<file path="src/rtl/modulo_reconstruct_seq.sv">
// Sequential inverse of the modulo reducers: rebuilds quot*MODULUS + rem
// with one shift-add step per quotient bit, valid/ready on both sides.
module modulo_reconstruct_seq #(
  parameter int DATA_WIDTH = 8,
  parameter int MODULUS    = 7
) (
  input  logic                             clk_i,
  input  logic                             rst_i,
  input  logic                             in_valid_i,
  output logic                             in_ready_o,
  input  logic [DATA_WIDTH-1:0]            quot_i,
  input  logic [$clog2(MODULUS)-1:0]       rem_i,
  output logic                             out_valid_o,
  input  logic                             out_ready_i,
  output logic [DATA_WIDTH-1:0]            data_o,
  output logic                             overflow_o,
  output logic                             rem_err_o
);

  // state | meaning
  // IDLE  | waiting for a quotient/remainder pair
  // BUSY  | one shift-add step per quotient bit, LSB first
  // DONE  | result presented until the downstream takes it

  localparam int REM_WIDTH = $clog2(MODULUS);
  localparam int ACC_WIDTH = DATA_WIDTH + REM_WIDTH + 1;
  localparam int CNT_WIDTH = (DATA_WIDTH > 1) ? $clog2(DATA_WIDTH) : 1;
  localparam logic [ACC_WIDTH-1:0] MOD_ACC  = ACC_WIDTH'(MODULUS);
  localparam logic [CNT_WIDTH-1:0] CNT_LAST = CNT_WIDTH'(DATA_WIDTH - 1);

  typedef enum logic [1:0] {IDLE, BUSY, DONE} state_e;

  state_e                  state_q, state_d;
  logic [DATA_WIDTH-1:0]   quot_q, quot_d;
  logic [ACC_WIDTH-1:0]    acc_q, acc_d;
  logic [ACC_WIDTH-1:0]    addend_q, addend_d;
  logic [CNT_WIDTH-1:0]    cnt_q, cnt_d;
  logic                    rem_flag_q, rem_flag_d;
  logic                    in_ready_q, in_ready_d;
  logic                    out_valid_q, out_valid_d;
  logic [DATA_WIDTH-1:0]   data_q, data_d;
  logic                    overflow_q, overflow_d;
  logic                    rem_err_q, rem_err_d;
  logic [ACC_WIDTH-1:0]    rem_ext;
  logic [ACC_WIDTH-1:0]    acc_step;

  assign rem_ext  = {{(ACC_WIDTH-REM_WIDTH){1'b0}}, rem_i};
  assign acc_step = acc_q + (quot_q[0] ? addend_q : {ACC_WIDTH{1'b0}});

  always_comb begin
    state_d     = state_q;
    quot_d      = quot_q;
    acc_d       = acc_q;
    addend_d    = addend_q;
    cnt_d       = cnt_q;
    rem_flag_d  = rem_flag_q;
    in_ready_d  = in_ready_q;
    out_valid_d = out_valid_q;
    data_d      = data_q;
    overflow_d  = overflow_q;
    rem_err_d   = rem_err_q;
    case (state_q)
      IDLE: begin
        if (in_valid_i && in_ready_q) begin
          quot_d     = quot_i;
          acc_d      = rem_ext;
          addend_d   = MOD_ACC;
          rem_flag_d = (rem_ext >= MOD_ACC);
          cnt_d      = '0;
          in_ready_d = 1'b0;
          state_d    = BUSY;
        end
      end
      BUSY: begin
        acc_d    = acc_step;
        addend_d = addend_q << 1;
        quot_d   = quot_q >> 1;
        cnt_d    = cnt_q + CNT_WIDTH'(1);
        // Result registers load on the last step so they are valid with out_valid.
        if (cnt_q == CNT_LAST) begin
          data_d      = acc_step[DATA_WIDTH-1:0];
          overflow_d  = |acc_step[ACC_WIDTH-1:DATA_WIDTH];
          rem_err_d   = rem_flag_q;
          out_valid_d = 1'b1;
          state_d     = DONE;
        end
      end
      DONE: begin
        if (out_ready_i) begin
          out_valid_d = 1'b0;
          in_ready_d  = 1'b1;
          state_d     = IDLE;
        end
      end
      default: begin
        state_d     = IDLE;
        in_ready_d  = 1'b1;
        out_valid_d = 1'b0;
      end
    endcase
  end

  always_ff @(posedge clk_i) begin
    if (rst_i) begin
      state_q     <= IDLE;
      quot_q      <= '0;
      acc_q       <= '0;
      addend_q    <= '0;
      cnt_q       <= '0;
      rem_flag_q  <= 1'b0;
      in_ready_q  <= 1'b1;
      out_valid_q <= 1'b0;
      data_q      <= '0;
      overflow_q  <= 1'b0;
      rem_err_q   <= 1'b0;
    end else begin
      state_q     <= state_d;
      quot_q      <= quot_d;
      acc_q       <= acc_d;
      addend_q    <= addend_d;
      cnt_q       <= cnt_d;
      rem_flag_q  <= rem_flag_d;
      in_ready_q  <= in_ready_d;
      out_valid_q <= out_valid_d;
      data_q      <= data_d;
      overflow_q  <= overflow_d;
      rem_err_q   <= rem_err_d;
    end
  end

  assign in_ready_o  = in_ready_q;
  assign out_valid_o = out_valid_q;
  assign data_o      = data_q;
  assign overflow_o  = overflow_q;
  assign rem_err_o   = rem_err_q;

endmodule

</file>
<file path="config.mk">
export PLATFORM = ihp-sg13g2
export DESIGN_NAME = modulo_reconstruct_seq
export DESIGN_NICKNAME = d
export VERILOG_FILES = /design/src/rtl/modulo_reconstruct_seq.sv
export SDC_FILE = /design/constraint.sdc
export NUM_CORES = 1
export LEC_CHECK = 0
export BUFFER_PORTS_ARGS = -buffer_cell sg13g2_buf_1
export CAP_MARGIN = 20
export CORE_ASPECT_RATIO = 1.25
export CORE_MARGIN = 18
export CORE_UTILIZATION = 55
export CTS_CLUSTER_DIAMETER = 50
export DETAILED_ROUTE_END_ITERATION = 7
export PLACE_DENSITY_LB_ADDON = 0.3
export RECOVER_POWER = 100
export SYNTH_ARGS = -nofsm -noshare
export SYNTH_HDL_FRONTEND = slang
export SYNTH_SLANG_ARGS = --single-unit
</file>
<file path="constraint.sdc">
create_clock -name clk_i -period 4 [get_ports clk_i]
set_input_delay 0.6 -clock clk_i [delete_from_list [all_inputs] [get_ports clk_i]]
set_output_delay 0.6 -clock clk_i [all_outputs]
set_load 0.1 [all_outputs]
</file>
==> impl_metrics.env <==
export IMPL_status="finished, final reports clean"
export IMPL_max_stage_delay_ns=0.27
export IMPL_netlist_cell_type_count=27
export IMPL_synth_most_common_cell="nor2_1"
export IMPL_fin_crit_ns=1.945
export IMPL_gp_congestion=0.5009
export IMPL_post_route_cells_drive_above_1_share_pct=2.183
export IMPL_grt_overflow=0
export IMPL_max_freq_ghz=0.5142
export IMPL_fp_row_count=28
export IMPL_avgSynthCellArea_um2=14.64
export IMPL_cp_arrival_ns=2.04
export IMPL_first_pass_iters=4
export IMPL_cts_tree="done"
export IMPL_critPathSlowestCell="dfrbpq_1"
export IMPL_finalWirelength_um=9216
export IMPL_portBuffers=26
export IMPL_root_buffer="buf_4"
export IMPL_grt_pass1_vias=2672
export IMPL_ys_seq_elements=50
export IMPL_p_per_area_nw_per_um2=163.8
export IMPL_holdCritStartpoint="data_o[6]"
export IMPL_crit_path_start_kind="flop"
export IMPL_dieArea_um2=18150
export IMPL_finalWorstSetupSlack_ns=2.055
export IMPL_tightest_slew_ns=0.5170
export IMPL_design_core_area_um2=9297
export IMPL_maxSlewViolCount=0
export IMPL_vias=2626
export IMPL_synth_area_leader_cell="dfrbpq_1"
export IMPL_dr_first_iter_drc_count=152
export IMPL_taps=0
export IMPL_antenna_found_initial=0
export IMPL_cp_num_cells=10
export IMPL_clock_latency_ns=0.24
export IMPL_p_leak_uw=0.2209
export IMPL_place_ws_ns=2.115
export IMPL_nNetsFinal=469
export IMPL_start_util_pct=57.47
export IMPL_multi_input_area_um2=2631
export IMPL_hp_class="reg2reg"
export IMPL_cts_max_path_buffers=2
export IMPL_cts_hold_buf=0
export IMPL_skew_ns=0.007596
export IMPL_netlist_top_cells_area="dfrbpq_1, nor2_1, a21oi_1"
export IMPL_clock_sinks=50
export IMPL_finalCritPeriodShare_pct=48.62
export IMPL_r2r_slack_ns=2.06
export IMPL_reg2reg_from="addend_q[5]"
export IMPL_dp_hpwl_um=7136
export IMPL_routed_via_density=5.734
export IMPL_syn_inst=365
export IMPL_ys_flop_type="dfrbpq_1"
export IMPL_reg2reg_depth=10
export IMPL_max_slew_margin_pct=79.38
export IMPL_ff_latch_area_um2=2449
export IMPL_peakVddDrop_mv=1.751
export IMPL_postRouteAntennaNets=0
export IMPL_end_kind="flop"
export IMPL_hold_viol_final=0
export IMPL_cp_required_ns=4.09
export IMPL_n_antenna_cell=0
export IMPL_ys_top_cells_by_count="nor2_1, dfrbpq_1, a21oi_1, nand2_1, o21ai_1"
export IMPL_crit_fanout=6
export IMPL_crit_type="reg2reg"
export IMPL_ys_seq_area_share_pct=45.85
export IMPL_drcViolationCount=0
export IMPL_fp_dieH_um=146.2
export IMPL_routed_wl_metal4_um=351
export IMPL_area_delta_synth_final_pct=13.21
export IMPL_cts_max_level=3
export IMPL_worstSetupEndpoint="acc_q[10]"
export IMPL_post_cts_setup_buffers=0
export IMPL_yosysWarnings=1
export IMPL_critical_path_top_delay_family="compound AO/OA/AOI/OAI gates"
export IMPL_cp_common_cell="a221oi_1"
export IMPL_cp_startpoint="addend_q[5]"
export IMPL_cts_made_buffers=9
export IMPL_grt_pass1_wl_um=15590
export IMPL_metal3WireLength_um=3623
export IMPL_worstReg2RegEnd="acc_q[10]"
export IMPL_path_buf_inv=0
export IMPL_cts_clk_slew_worst_paths_ns=0.05
export IMPL_synth_top_area_share_pct=45.85
export IMPL_rsz0062_at_grt="no"
export IMPL_maxCapViolations=0
export IMPL_fp_dieW_um=124.2
export IMPL_drv_fanout=0
export IMPL_grt_max_degree=9
export IMPL_synth_area_um2=5343
export IMPL_ioPinCount=27
export IMPL_final_setup_viol_count=0
export IMPL_ctsResizeCount=0
export IMPL_final_setup_tns_ns=0
export IMPL_drt_wirelength_per_cell_um=20.12
export IMPL_gr_usage_all_layers_pct=7.417
export IMPL_cp_cell_sequence="nand2_1, a221oi_1, o21ai_1, nand3_1, nand4_1, a21oi_1, o21ai_1, a221oi_1, nand2_1, a221oi_1"
export IMPL_wl_metal2_um=5241
export IMPL_fillerInstances=498
-- power breakdown --
part	switching (µW)	internal, µW
Combinational	55.4	29.7
Clock	113	87.5
Sequential	10.8	694
-- flip-flops by register name, summed over array words and instances (netlist names) --
register / flops
out_valid_o: 1
in_ready_o: 1
addend_q: 12
rem_err_o: 1
acc_q: 12
quot_q: 8
cnt_q: 3
overflow_o: 1
state_q: 2
data_o: 8
rem_flag_q: 1
-- kinds of logic after synthesis --
logic type / synth area share [%]
other cells: 0.1358
buf+inv: 4.788
xor+xnor: 4.347
mux: 2.717
compound gates: 15.71
simple gates: 26.45
flops: 45.85
-- worst register-to-register path, stage delays in order, from the launching register on --
cell and delay (ns):
dfrbpq_1 0.27, nand2_1 0.17, a221oi_1 0.27, o21ai_1 0.11
nand3_1 0.08, nand4_1 0.22, a21oi_1 0.12, o21ai_1 0.07
a221oi_1 0.26, nand2_1 0.11, a221oi_1 0.13
-- area by class of cell --
class	instances	share of cell area, %
Sequential cell	50	40.49
Tie cell	50	5.999
Timing Repair Buffer	51	6.119
Inverter	13	1.200
Clock buffer	9	2.160
Clock inverter	6	0.5399
Multi-Input combinational cell	279	43.49
-- per-layer routing --
metal   vias up  global-route usage (%)  part of all wire, %
Metal2     1140                   20.73                   57
Metal5        -                       0                    0
Metal1     1427                       -                    -
Metal3       59                   10.25                   39
Metal4        0                 0.05171                  3.8
-- layout by cell type (no fill, tap or decap) --
cell	n
nor2_1	77
nor2b_1	3
or2_1	5
buf_1	51
nand3_1	7
a21o_1	2
inv_1	18
nand2_1	30
a221oi_1	7
mux2_1	8
nand2b_1	6
and3_1	8
xnor2_1	11
buf_4	9
nor3_1	17
a21oi_1	36
o21ai_1	21
xor2_1	5
nand4_1	8
and2_1	5
tiehi	50
nand3b_1	2
nor4_1	3
dfrbpq_1	50
a22oi_1	18
inv_2	1
-- per-stage QoR --
stage	area (µm²)	power, µW	util [%]	std cells	hold WS (ns)
finish	6049	990.8	65.07	458	0.3044
detailed placement	5886	798.8	63.31	443	0.2937
floorplan	5699	777.6	-	414	0.2736
global placement	5886	796.0	63.31	443	0.2877
CTS	6049	995.8	65.07	458	0.3069
global route	6049	1031	65.07	458	0.3250
-- how the worst min path moves through the flow --
stage,endpoint,slack [ns],depth (start not counted)
final,data_o[6],0.30,2
after global routing,data_o[2],0.33,2
after CTS,data_o[6],0.31,2
after detailed placement,data_o[6],0.29,2
after global placement,rem_err_o,0.29,2
after floorplan,rem_err_o,0.27,2
No activity file was read; power rests on OpenSTA's default activity.
